### src/rtl/lsu_pkg.sv
// Shared types and encodings for the load/store unit.
package lsu_pkg;

    // Controller state encoding.
    typedef enum logic [1:0] {
        ST_IDLE = 2'b00,
        ST_REQ  = 2'b01,
        ST_WAIT = 2'b10,
        ST_DONE = 2'b11
    } lsu_state_e;

    // RV32I load width/sign codes.
    localparam logic [2:0] F3_LB  = 3'b000;
    localparam logic [2:0] F3_LH  = 3'b001;
    localparam logic [2:0] F3_LW  = 3'b010;
    localparam logic [2:0] F3_LBU = 3'b100;
    localparam logic [2:0] F3_LHU = 3'b101;

    // RV32I store width codes.
    localparam logic [2:0] F3_SB  = 3'b000;
    localparam logic [2:0] F3_SH  = 3'b001;
    localparam logic [2:0] F3_SW  = 3'b010;

    // Fault codes reported alongside the done pulse.
    localparam logic [1:0] FAULT_NONE  = 2'b00;
    localparam logic [1:0] FAULT_ALIGN = 2'b01;
    localparam logic [1:0] FAULT_BUS   = 2'b10;

    // True when the width code exists for this direction and the offset suits the width.
    function automatic logic access_ok(input logic st, input logic [2:0] f3,
                                       input logic [1:0] off);
        logic ok;
        ok = 1'b0;
        if (st) begin
            case (f3)
                F3_SB:   ok = 1'b1;
                F3_SH:   ok = ~off[0];
                F3_SW:   ok = (off == 2'b00);
                default: ok = 1'b0;
            endcase
        end else begin
            case (f3)
                F3_LB, F3_LBU: ok = 1'b1;
                F3_LH, F3_LHU: ok = ~off[0];
                F3_LW:         ok = (off == 2'b00);
                default:       ok = 1'b0;
            endcase
        end
        return ok;
    endfunction

endpackage

### src/rtl/load_align.sv
// Picks the addressed byte/halfword out of a read word and extends it to 32 bits.
module load_align
    import lsu_pkg::*;
(
    input  logic [2:0]  funct3,
    input  logic [1:0]  byte_off,
    input  logic [31:0] rdata,
    output logic [31:0] data
);

    logic [7:0]  sel_byte;
    logic [15:0] sel_half;

    assign sel_byte = rdata[{byte_off, 3'b000} +: 8];
    assign sel_half = byte_off[1] ? rdata[31:16] : rdata[15:0];

    // Extension by width code; anything else passes the word through.
    always_comb begin
        data = rdata;
        case (funct3)
            F3_LB:   data = {{24{sel_byte[7]}}, sel_byte};
            F3_LBU:  data = {24'h0, sel_byte};
            F3_LH:   data = {{16{sel_half[15]}}, sel_half};
            F3_LHU:  data = {16'h0, sel_half};
            default: data = rdata;
        endcase
    end

endmodule

### src/rtl/load_store_unit.sv
// Single-outstanding load/store sequencer between the core and an external data memory.
//
//   state   | meaning
//   --------+------------------------------------------------------------
//   IDLE    | waiting for start; request fields latched on acceptance
//   REQ     | mem_req held with stable address/strobes until mem_gnt
//   WAIT    | load granted, waiting for mem_rvalid
//   DONE    | one-cycle done pulse, fault valid
module load_store_unit
    import lsu_pkg::*;
#(
    parameter int TIMEOUT_CYCLES = 255
) (
    input  logic        clk,
    input  logic        rst_n,
    input  logic        start,
    input  logic        is_store,
    input  logic [2:0]  funct3,
    input  logic [31:0] addr,
    input  logic [31:0] store_data,
    output logic        mem_req,
    output logic        mem_we,
    output logic [31:0] mem_addr,
    output logic [3:0]  mem_wstrb,
    output logic [31:0] mem_wdata,
    input  logic        mem_gnt,
    input  logic        mem_rvalid,
    input  logic [31:0] mem_rdata,
    output logic        busy,
    output logic        done,
    output logic [31:0] load_data,
    output logic [1:0]  fault
);

    localparam int CNT_W = $clog2(TIMEOUT_CYCLES + 1);
    // Timeout fires on the last allowed cycle so the request lasts exactly TIMEOUT_CYCLES.
    localparam logic [CNT_W-1:0] CNT_LAST = CNT_W'(TIMEOUT_CYCLES - 1);

    lsu_state_e       state_q, state_d;
    logic [CNT_W-1:0] cnt_q, cnt_d;
    logic [1:0]       off_q, off_d;
    logic [2:0]       funct3_q, funct3_d;
    logic             is_store_q, is_store_d;
    logic [31:0]      mem_addr_q, mem_addr_d;
    logic             mem_we_q, mem_we_d;
    logic [3:0]       mem_wstrb_q, mem_wstrb_d;
    logic [31:0]      mem_wdata_q, mem_wdata_d;
    logic [1:0]       fault_q, fault_d;
    logic [31:0]      load_data_q, load_data_d;
    logic [31:0]      aligned_data;
    logic             timed_out;

    load_align u_load_align (
        .funct3   (funct3_q),
        .byte_off (off_q),
        .rdata    (mem_rdata),
        .data     (aligned_data)
    );

    assign timed_out = (cnt_q == CNT_LAST);

    // Next-state, wait counter and latched request fields.
    always_comb begin
        state_d     = state_q;
        cnt_d       = cnt_q;
        off_d       = off_q;
        funct3_d    = funct3_q;
        is_store_d  = is_store_q;
        mem_addr_d  = mem_addr_q;
        mem_we_d    = mem_we_q;
        mem_wstrb_d = mem_wstrb_q;
        mem_wdata_d = mem_wdata_q;
        fault_d     = fault_q;
        load_data_d = load_data_q;
        case (state_q)
            ST_IDLE: begin
                cnt_d = '0;
                if (start) begin
                    off_d       = addr[1:0];
                    funct3_d    = funct3;
                    is_store_d  = is_store;
                    mem_addr_d  = {addr[31:2], 2'b00};
                    mem_we_d    = is_store;
                    mem_wstrb_d = 4'b0000;
                    mem_wdata_d = 32'h0;
                    if (is_store) begin
                        case (funct3)
                            F3_SB: begin
                                mem_wstrb_d = 4'b0001 << addr[1:0];
                                mem_wdata_d = {4{store_data[7:0]}};
                            end
                            F3_SH: begin
                                mem_wstrb_d = 4'b0011 << addr[1:0];
                                mem_wdata_d = {2{store_data[15:0]}};
                            end
                            F3_SW: begin
                                mem_wstrb_d = 4'b1111;
                                mem_wdata_d = store_data;
                            end
                            default: ;
                        endcase
                    end
                    if (access_ok(is_store, funct3, addr[1:0])) begin
                        state_d = ST_REQ;
                        fault_d = FAULT_NONE;
                    end else begin
                        state_d = ST_DONE;
                        fault_d = FAULT_ALIGN;
                    end
                end
            end
            ST_REQ: begin
                cnt_d = cnt_q + 1'b1;
                if (mem_gnt) begin
                    cnt_d = '0;
                    if (is_store_q) begin
                        state_d = ST_DONE;
                    end else if (mem_rvalid) begin
                        load_data_d = aligned_data;
                        state_d     = ST_DONE;
                    end else begin
                        state_d = ST_WAIT;
                    end
                end else if (timed_out) begin
                    state_d = ST_DONE;
                    fault_d = FAULT_BUS;
                end
            end
            ST_WAIT: begin
                cnt_d = cnt_q + 1'b1;
                if (mem_rvalid) begin
                    load_data_d = aligned_data;
                    state_d     = ST_DONE;
                end else if (timed_out) begin
                    state_d = ST_DONE;
                    fault_d = FAULT_BUS;
                end
            end
            ST_DONE: begin
                cnt_d   = '0;
                state_d = ST_IDLE;
            end
            default: state_d = ST_IDLE;
        endcase
    end

    // State and datapath registers; reset abandons any transaction in flight.
    always_ff @(posedge clk or negedge rst_n) begin
        if (!rst_n) begin
            state_q     <= ST_IDLE;
            cnt_q       <= '0;
            off_q       <= 2'b00;
            funct3_q    <= 3'b000;
            is_store_q  <= 1'b0;
            mem_addr_q  <= 32'h0;
            mem_we_q    <= 1'b0;
            mem_wstrb_q <= 4'b0000;
            mem_wdata_q <= 32'h0;
            fault_q     <= FAULT_NONE;
            load_data_q <= 32'h0;
        end else begin
            state_q     <= state_d;
            cnt_q       <= cnt_d;
            off_q       <= off_d;
            funct3_q    <= funct3_d;
            is_store_q  <= is_store_d;
            mem_addr_q  <= mem_addr_d;
            mem_we_q    <= mem_we_d;
            mem_wstrb_q <= mem_wstrb_d;
            mem_wdata_q <= mem_wdata_d;
            fault_q     <= fault_d;
            load_data_q <= load_data_d;
        end
    end

    assign mem_req   = (state_q == ST_REQ);
    assign mem_we    = mem_we_q;
    assign mem_addr  = mem_addr_q;
    assign mem_wstrb = mem_wstrb_q;
    assign mem_wdata = mem_wdata_q;
    assign busy      = (state_q != ST_IDLE);
    assign done      = (state_q == ST_DONE);
    assign fault     = done ? fault_q : FAULT_NONE;
    assign load_data = load_data_q;

endmodule

### config.mk
export PLATFORM = ihp-sg13g2
export DESIGN_NAME = load_store_unit
export DESIGN_NICKNAME = d
export VERILOG_FILES = /design/src/rtl/lsu_pkg.sv /design/src/rtl/load_align.sv /design/src/rtl/load_store_unit.sv
export SDC_FILE = /design/constraint.sdc
export NUM_CORES = 1
export LEC_CHECK = 0
export BUFFER_PORTS_ARGS = -buffer_cell sg13g2_buf_4
export CAP_MARGIN = 20
export CORE_UTILIZATION = 51
export CTS_CLUSTER_DIAMETER = 40
export DETAILED_ROUTE_END_ITERATION = 6
export PLACE_DENSITY_LB_ADDON = 0.1
export SLEW_MARGIN = 20
export SYNTH_ARGS = -nofsm -noshare
export SYNTH_HDL_FRONTEND = slang
export SYNTH_SLANG_ARGS = --single-unit
### constraint.sdc
create_clock -name clk -period 1.4 [get_ports clk]
set_clock_uncertainty 0.15 [all_clocks]
set_input_delay 0.28 -clock clk [delete_from_list [all_inputs] [get_ports clk]]
set_output_delay 0.28 -clock clk [all_outputs]
set_load 0.03 [all_outputs]
==> results_dict.tcl, run 1 <==
set metrics [dict create \
    max_freq_mhz 719 \
    die_area_um2 30600 \
    drv_cap 0 \
    hold_ws_ps 12.7 \
    switching_share_pct 29.2 \
    grt_pass1_wl_mm 45.4 \
    route.vias.total 5751 \
    postRouteWirelength_mm 30.3 \
    synth.yosys.warnings 1 \
    max_fo_critical_path 4 \
    tapcell.inserted 0 \
    final-max-slew-violation-count 0 \
    grt_usage_pct 13.3 \
    regToRegSetupSlack_ps 20 \
    x_dimension_of_the_die_um 175 \
    globalRouteOverflowTotal 0 \
    worst-path-buf-inv 2 \
    first_pass_iters 6 \
    start_util_pct 52.6 \
    route.detailed.drc 0 \
    die_y_um 175 \
    detailroute.wirelength.metal3_mm 12.2 \
    final_worst_path_cycle_share_pct 99.4 \
    peakVddDrop_mv 12.7 \
    worst-endpoint-required_ps 970 \
    most_used_cells_in_the_layout_excluding_fill_and_tap_cells "sg13g2_buf_4 (209), sg13g2_dfrbpq_1 (112), sg13g2_dlygate4sd3_1 (70)" \
    status "finished, violations left" \
    grt_start_max_net_pins 17 \
    clock_tree_from_tritoncts "done" \
    routed.top_layer "Metal5" \
    finalNetCount 1025 \
    startpoint_of_the_lowest_slack_register_to_register_path "state_q[0]" \
    leakage_power_nw 381 \
    layout-drive-gt1-share_pct 31.8 \
    worstHoldPathType "in -> reg" \
    postRouteAntennaNets 0 \
    cts.htree.levels 5 \
    criticalPathCategory "reg -> out" \
    net_switching_power_figure_mw 5.09 \
    yosysSeqAreaShare_pct 56.9 \
    gp_congestion 0.556 \
    area.growth.synth_to_final_pct 60.3 \
    total_power_mw 17.4 \
    pins_over_their_fanout_limit 1 \
    dp_hpwl_mm 20.2 \
    critical_path.max_stage_delay_ps 200 \
    cts.sink_count 116 \
    clkSlewWorstSetupHoldPaths_ps 20 \
    final_period_minus_worst_setup_slack_ps 1390 \
    combinational_cell_fraction_of_total_power_pct 31.9 \
    antenna_violations_before_repair 0 \
    route.detailed.wl_per_inst_um 32.6 \
    clk_path_buf_depth 3 \
    endpoint_kind "output port" \
    metal2Wirelength_mm 16.1 \
    max_slew_margin_pct 88.0 \
    min_delay_worst_endpoint "state_q[1]" \
    grt_setup_unrepaired "true" \
    clk_root_buffer_cell "sg13g2_buf_8" \
    failed_checks "max-fanout violations" \
    timing_hold_violations_final 0 \
    slew_at_the_pin_with_the_worst_max_slew_slack_ps 301 \
    fin_ws_ps 8.78 \
    cts_buffers 49 \
    synth.ff_latch_count 116 \
    crit_path_launch_type "flop" \
    reg_power_share_pct 40.3 \
    most_common_cell_after_layout_fill_and_taps_aside "sg13g2_buf_4" \
    routed_via_density 6.18 \
    synth-main-ff-cell "sg13g2_dfrbpq_1" \
    pre_cts_ws_ps -84.0 \
    worst_skew_pair.late_latency_ps 360 \
    power_report.internal_total_mw 12.3 \
    placement.io_buffers 208 \
    power-per-cell-area_nw_per_um2 1090 \
    n_antenna_cell 0 \
    syn-mean-instance-area_um2 18.2 \
    r2r.worst_path.cells 8 \
    final_core_util_pct 84.3 \
    worst_r2r_endpoint "load_data[29]" \
    totalNegativeSetupSlack_ps 0 \
    synth.distinct_cells 34 \
    critical-path-top-cell-by-count "sg13g2_buf_8" \
    power.share.clock_pct 27.8 \
    post_synthesis_cells 548 \
    core_region_area_um2 19000 \
    core.rowCount 36 \
    routed-wl-metal4_mm 1.99 \
    crit_path_top_delay_cell "sg13g2_dfrbpq_2" \
    setup_viol 0 \
    filler_cell_count 586 \
    drt-initial-drc-count 456 \
    worstPathCellList "buf_8 -> and2_2 -> and2_1 -> buf_8" \
    pin_count 211 \
    data_arrival_time_of_the_worst_path_ps 960 \
    first_global_vias 5759 \
    cell_type_group_with_the_largest_total_delay_on_the_critical_path "simple AND/OR/NAND/NOR gates" \
    min-delay-start "mem_gnt" \
    hold_depth 3 \
    cell_area_after_synthesis_um2 10000 \
]
## metal layers
metal | vias to the layer above | track usage [%]
Metal4 | 6 | 0.442
Metal2 | 2718 | 35.6
Metal3 | 287 | 18.9
Metal1 | 2740 | -
Metal5 | - | 0
## per-stage QoR
step | instance area, um2 | std cells
6_report | 16000 | 930
4_1_cts | 15900 | 920
2_1_floorplan | 10000 | 549
3_5_place_dp | 13200 | 790
3_3_place_gp | 13200 | 790
5_1_grt | 16000 | 930
## worst max path at each step
stage / from / to / cells past startpoint
floorplan: off_q[1] / load_data[21] / 8
global placement: mem_gnt / load_data[30] / 8
detailed placement: mem_gnt / load_data[22] / 7
CTS: state_q[1] / fault[1] / 4
global route: state_q[0] / load_data[29] / 8
finish: state_q[1] / fault[0] / 4
## repair_timing
action	in CTS	in global routing
gates resized for setup	6	10
hold buffers	69	1
pin swaps	1	3
setup endpoints to repair	3	38
setup buffers	0	9
endpoints found under the hold margin	69	1
## state kept, by name, indices dropped and copies added, names as in the netlist, 3 cells and up
name       cells
mem_wstrb      4
mem_addr      30
load_data     32
cnt_q          8
funct3_q       3
mem_wdata     32
## power by group through the flow
stage	registers [mW]	logic, mW	clock network (mW)
after floorplan	7.85	1.98	0
after CTS	6.99	5.36	4.78
after detailed placement	6.99	5.13	0
final	7.03	5.57	4.84
after global placement	6.94	5.04	0
after global routing	7.13	5.92	5.03
## logic make-up after synthesis
| kind of cell | synth area share (%) |
|---|---|
| mux | 6.72 |
| simple gates | 10.8 |
| xor+xnor | 1.02 |
| buf+inv | 7.93 |
| compound gates | 16.6 |
| other cells | 0.0726 |
| flops | 56.9 |
## worst reg2reg max path, delay by kind of cell (launching register included)
| kind | cells | stage delay (ps) |
|---|---|---|
| buffers and inverters | 3 | 340 |
| AOI/OAI and AO/OA | 3 | 290 |
| and+or+nand+nor | 2 | 250 |
| DFF | 1 | 210 |
## cell type report
type	instances	area, um2	area share, %
Clock buffer	49	1500	9.38
Clock inverter	12	65.3	0.407
Inverter	55	299	1.87
Multi-Input combinational cell	333	3520	22.0
Sequential cell	116	5690	35.5
Tie cell	2	14.5	0.0905
Timing Repair Buffer	363	4940	30.8
## Yosys cell counts (4+ instances only)
master | instances | area [um2]
sg13g2_dfrbpq_1 | 116 | 5680
sg13g2_a221oi_1 | 16 | 232
sg13g2_a21oi_1 | 36 | 327
sg13g2_and2_1 | 6 | 54.4
sg13g2_buf_1 | 22 | 160
sg13g2_inv_1 | 55 | 299
sg13g2_nand2_1 | 47 | 341
sg13g2_mux2_1 | 37 | 671
sg13g2_a21o_1 | 9 | 114
sg13g2_nor2_1 | 26 | 189
sg13g2_buf_2 | 11 | 99.8
sg13g2_xnor2_1 | 4 | 58.1
sg13g2_o21ai_1 | 52 | 472
sg13g2_buf_4 | 5 | 72.6
sg13g2_nand3_1 | 5 | 45.4
sg13g2_a22oi_1 | 46 | 499
sg13g2_nor2b_1 | 22 | 200
sg13g2_nand2b_1 | 8 | 72.6
Power figures use the tool's default switching activity.
==> inputs of run 2 (changes only) <==
--- a/config.mk
+++ b/config.mk
@@ -7,7 +7,7 @@
 export LEC_CHECK = 0
 export BUFFER_PORTS_ARGS = -buffer_cell sg13g2_buf_4
 export CAP_MARGIN = 20
-export CORE_UTILIZATION = 51
+export CORE_UTILIZATION = 55
 export CTS_CLUSTER_DIAMETER = 40
 export DETAILED_ROUTE_END_ITERATION = 6
 export PLACE_DENSITY_LB_ADDON = 0.1
==> constraint.sdc (replaced) <==
create_clock -name clk -period 1.6 [get_ports clk]
set_clock_uncertainty 0.15 [all_clocks]
set_input_delay 0.32 -clock clk [delete_from_list [all_inputs] [get_ports clk]]
set_output_delay 0.32 -clock clk [all_outputs]
set_load 0.03 [all_outputs]
==> run 2 against run 1 <==
The run still ends with max-fanout violations unresolved. Cell area fell by 5.5%. Utilization increased by 0.90 points. Clock power down 50%. Highest routed layer unchanged. Critical path type is now in -> reg. Combinational power decreased by 16%.
==> results_dict.tcl, run 2 (synthesis results as in run 1) <==
set metrics [dict create \
    status "finished, violations left" \
    failed_checks "max-fanout violations" \
    slew_at_the_pin_with_the_worst_max_slew_slack_ps 297 \
    placement.io_buffers 208 \
    antenna_violations_before_repair 0 \
    grt_start_max_net_pins 17 \
    clock_tree_from_tritoncts "done" \
    core_region_area_um2 17800 \
    grt_pass1_wl_mm 43.8 \
    endpoint_kind "flop" \
    power-per-cell-area_nw_per_um2 875 \
    startpoint_of_the_lowest_slack_register_to_register_path "state_q[1]" \
    data_arrival_time_of_the_worst_path_ps 1680 \
    area.growth.synth_to_final_pct 51.6 \
    area.sequential_um2 5680 \
    worstHoldPathType "in -> reg" \
    routed_via_density 6.10 \
    cts_buffers 49 \
    cell_type_group_with_the_largest_total_delay_on_the_critical_path "buffers and inverters" \
    globalRouteOverflowTotal 0 \
    x_dimension_of_the_die_um 170 \
    cts.sink_count 116 \
    worst_r2r_endpoint "load_data[18]" \
    setup_viol 0 \
    worstPathCellList "dlygate4sd3_1 -> buf_4 -> nand2b_1 -> o21ai_1 -> buf_2 -> nand3_1 -> o21ai_1 -> buf_2 -> buf_1 -> a22oi_1" \
    crit_path_launch_type "input port" \
    crit_path_top_delay_cell "sg13g2_dlygate4sd3_1" \
    final_worst_path_cycle_share_pct 96.9 \
    start_util_pct 56.2 \
    crit_path_depth 10 \
    min_delay_worst_endpoint "load_data[2]" \
    max_freq_mhz 645 \
    first_pass_iters 5 \
    hold_depth 3 \
    cts.htree.levels 5 \
    route.detailed.wl_per_inst_um 31.6 \
    worst_skew_pair.late_latency_ps 420 \
    max_slew_margin_pct 88.2 \
    clk_root_buffer_cell "sg13g2_buf_4" \
    filler_cell_count 564 \
    post_layout_nonfiller_instances 918 \
    die_area_um2 28800 \
    gp_congestion 0.552 \
    criticalPathCategory "in -> reg" \
    pin_count 211 \
    route.detailed.drc 0 \
    clk_path_buf_depth 3 \
    drt-initial-drc-count 419 \
    finalNetCount 1013 \
    grt_setup_unrepaired "false" \
    die_y_um 170 \
    postRouteWirelength_mm 29.0 \
    dp_hpwl_mm 20.2 \
    worst-endpoint-required_ps 1730 \
    drv_cap 0 \
    r2r.worst_path.cells 8 \
    leakage_power_nw 330 \
    final-max-slew-violation-count 0 \
    multi_input_area_um2 3520 \
    core.rowCount 35 \
    postRouteAntennaNets 0 \
    layout-drive-gt1-share_pct 30.4 \
    clkSlewWorstSetupHoldPaths_ps 40 \
    peakVddDrop_mv 15.7 \
    worst-path-buf-inv 5 \
    max_fo_critical_path 7 \
    grt_usage_pct 13.6 \
    placed_cells 785 \
    final_period_minus_worst_setup_slack_ps 1550 \
    first_global_vias 5795 \
    timing_hold_violations_final 0 \
    most_used_cells_in_the_layout_excluding_fill_and_tap_cells "sg13g2_buf_4 (241), sg13g2_dfrbpq_1 (116), sg13g2_dlygate4sd3_1 (70)" \
    pins_over_their_fanout_limit 1 \
    totalNegativeSetupSlack_ps 0 \
    most_common_cell_after_layout_fill_and_taps_aside "sg13g2_buf_4" \
    route.vias.total 5601 \
    tapcell.inserted 0 \
    n_antenna_cell 0 \
    regToRegSetupSlack_ps 110 \
    critical_path.max_stage_delay_ps 350 \
    min-delay-start "mem_rdata[2]" \
]
==> run 2: area by class of cell <==
class,instances,share of cell area [%]
clock inverter,12,0.431
inverter,55,1.98
clock buffer,49,5.65
timing repair buffer,351,31.2
tie,2,0.0958
multi-input combinational,333,23.2
sequential,116,37.5
==> run 2: worst min-delay path, delay by kind of cell <==
kind / cells / cell delay (ps)
buf+inv: 1 / 60
compound gates: 2 / 170
==> run 2: routing by layer <==
metal | wire [um] | part of all wire [%] | GRT usage [%] | vias to the layer above
Metal1 | - | - | - | 2712
Metal2 | 15700 | 54 | 36.3 | 2655
Metal3 | 11700 | 40 | 19.3 | 224
Metal4 | 1560 | 5.4 | 0.823 | 10
Metal5 | 45 | 0.16 | 0 | -
==> run 2: report_power, final <==
part	switching [mW]	internal [mW]	total [mW]
Combinational	2.57	2.10	4.67
Clock	0.939	1.50	2.44
Sequential	0.584	5.56	6.14
Total	4.09	9.17	13.3
==> run 2: stage by stage <==
stage	worst slack (ps)	hold slack (ps)	instance area, um2	util (%)	power [mW]
2_1_floorplan	315	120	10000	-	8.60
3_3_place_gp	95.8	126	13100	73.5	10.4
3_5_place_dp	1.83	132	13100	73.5	10.5
4_1_cts	27.2	2.67	15100	85.0	13.1
5_1_grt	12.8	9.47	15200	85.2	13.8
6_report	50.4	16.7	15200	85.2	13.3
==> run 2: worst max path at each step <==
stage	start	endpoint
floorplan	mem_rdata[15]	load_data[21]
global placement	mem_gnt	load_data[26]
detailed placement	mem_gnt	load_data[18]
CTS	mem_gnt	load_data[18]
global route	state_q[1]	fault[0]
finish	mem_gnt	load_data[18]
==> run 2: what timing repair did <==
item	CTS	global route
resized for setup	0	1
hold buffers	69	1
setup buffers	0	2
hold endpoints to repair	69	1
setup endpoints to repair	0	17
==> inputs of run 3 (changes only) <==
--- a/config.mk
+++ b/config.mk
@@ -10,6 +10,7 @@
 export CORE_UTILIZATION = 55
 export CTS_CLUSTER_DIAMETER = 40
 export DETAILED_ROUTE_END_ITERATION = 6
+export MAX_ROUTING_LAYER = Metal4
 export PLACE_DENSITY_LB_ADDON = 0.1
 export SLEW_MARGIN = 20
 export SYNTH_ARGS = -nofsm -noshare
==> run 3 against run 2 <==
The flow still finishes with violations (max-fanout violations). Critical path type unchanged. Utilization stayed put. Cell area stayed put. Register-to-register slack hardly changed. Via count is 0.16% higher. Routed wire length is 0.25% lower. Largest power group unchanged. Sequential share of layout area stayed put. Hold slack better by 9.6 ps. Fmax is 0.66% lower. Non-clock buffer count stayed put.
==> results_dict.tcl, run 3 (synthesis results as in run 1) <==
set metrics [dict create \
    status "finished, violations left" \
    failed_checks "max-fanout violations" \
    criticalPathCategory "in -> reg" \
    hold_depth 3 \
    core_region_area_um2 17800 \
    grt_setup_unrepaired "false" \
    drv_cap 0 \
    start_util_pct 56.2 \
    grt_pass1_wl_mm 44.0 \
    postRouteWirelength_mm 28.9 \
    pin_count 211 \
    postRouteAntennaNets 0 \
    first_pass_iters 5 \
    clk_path_buf_depth 3 \
    max_fo_critical_path 7 \
    most_common_cell_after_layout_fill_and_taps_aside "sg13g2_buf_4" \
    crit_path_launch_type "input port" \
    filler_cell_count 564 \
    cts_buffers 49 \
    startpoint_of_the_lowest_slack_register_to_register_path "state_q[1]" \
    final_worst_path_cycle_share_pct 97.5 \
    gp_congestion 0.690 \
    setup_viol 0 \
    min_delay_worst_endpoint "load_data[2]" \
    grt_start_max_net_pins 17 \
    die_y_um 170 \
    antenna_violations_before_repair 0 \
    route.detailed.drc 0 \
    finalNetCount 1013 \
    worst_r2r_endpoint "load_data[18]" \
    final-max-slew-violation-count 0 \
    min-delay-start "mem_rdata[2]" \
    layout-drive-gt1-share_pct 30.4 \
    pins_over_their_fanout_limit 1 \
    data_arrival_time_of_the_worst_path_ps 1690 \
    peakVddDrop_mv 15.9 \
    placement.io_buffers 208 \
    totalNegativeSetupSlack_ps 0 \
    max_freq_mhz 641 \
    route.detailed.wl_per_inst_um 31.5 \
    endpoint_kind "flop" \
    power-per-cell-area_nw_per_um2 875 \
    dp_hpwl_mm 20.2 \
    final_period_minus_worst_setup_slack_ps 1560 \
    worst_skew_pair.late_latency_ps 420 \
    routed_via_density 6.11 \
    route.vias.total 5610 \
    drt-initial-drc-count 379 \
    area.growth.synth_to_final_pct 51.6 \
    cts.sink_count 116 \
    max_slew_margin_pct 88.5 \
    cts.htree.levels 5 \
    core.rowCount 35 \
    slew_at_the_pin_with_the_worst_max_slew_slack_ps 289 \
    regToRegSetupSlack_ps 100 \
    x_dimension_of_the_die_um 170 \
    clkSlewWorstSetupHoldPaths_ps 30 \
    tapcell.inserted 0 \
    r2r.worst_path.cells 8 \
    worstHoldPathType "in -> reg" \
    leakage_power_nw 330 \
    most_used_cells_in_the_layout_excluding_fill_and_tap_cells "sg13g2_buf_4 (241), sg13g2_dfrbpq_1 (116), sg13g2_dlygate4sd3_1 (70)" \
    n_antenna_cell 0 \
    worst-endpoint-required_ps 1730 \
    clock_tree_from_tritoncts "done" \
    timing_hold_violations_final 0 \
    die_area_um2 28800 \
    area.sequential_um2 5680 \
    multi_input_area_um2 3520 \
    final_core_util_pct 85.2 \
    first_global_vias 5835 \
    globalRouteOverflowTotal 0 \
    clk_root_buffer_cell "sg13g2_buf_4" \
    grt_usage_pct 18.9 \
]
## run 3: layout make-up
| cell class | instances | share of cell area (%) |
|---|---|---|
| sequential | 116 | 37.5 |
| multi-input combinational | 333 | 23.2 |
| timing repair buffer | 351 | 31.2 |
| tie | 2 | 0.0958 |
| clock buffer | 49 | 5.65 |
| inverter | 55 | 1.98 |
| clock inverter | 12 | 0.431 |
## run 3: worst max-delay path, cell delays in order
cell and delay [ps]:
sg13g2_dlygate4sd3_1 350, sg13g2_buf_4 100, sg13g2_nand2b_1 70, sg13g2_o21ai_1 100, sg13g2_buf_2 110, sg13g2_nand3_1 110
sg13g2_o21ai_1 120, sg13g2_buf_2 110, sg13g2_buf_1 180, sg13g2_a22oi_1 120
## run 3: worst max-delay path by stage
stage | cells after the start | to | start | slack [ps]
CTS | 8 | load_data[18] | mem_gnt | 30
floorplan | 7 | load_data[21] | mem_rdata[15] | 320
global placement | 7 | load_data[26] | mem_gnt | 100
global route | 3 | fault[0] | state_q[1] | 10
detailed placement | 7 | load_data[18] | mem_gnt | 2
finish | 10 | load_data[18] | mem_gnt | 40
## run 3: metrics by stage
step | power, mW | hold slack, ps | setup slack (ps) | cells | cell area, um2
after floorplan | 8.60 | 120 | 315 | 549 | 10000
after global placement | 10.4 | 126 | 95.8 | 785 | 13100
after detailed placement | 10.5 | 132 | 1.83 | 785 | 13100
after CTS | 13.1 | 2.67 | 27.2 | 915 | 15100
after global routing | 13.8 | 9.47 | 12.8 | 918 | 15200
final | 13.3 | 26.2 | 40.1 | 918 | 15200
## run 3: what timing repair did
item	CTS	global route
hold buffers	69	1
setup buffers	0	2
hold endpoints to repair	69	1
endpoints found under the setup margin	0	17
resized for setup	0	1
## run 3: routing by layer
layer   routed length [um]  global-route usage (%)  part of all wire, %  vias to the layer above
Metal1                   -                       -                    -                     2712
Metal2               15700                    36.4                   54                     2659
Metal3               11700                    19.2                   40                      239
Metal4                1550                   0.775                  5.4                        0
Metal5                   0                       -                    0                        -
## run 3: power breakdown
part	switching [mW]	total [mW]	internal, mW
clock network	0.938	2.44	1.50
registers	0.583	6.14	5.56
logic	2.57	4.67	2.10
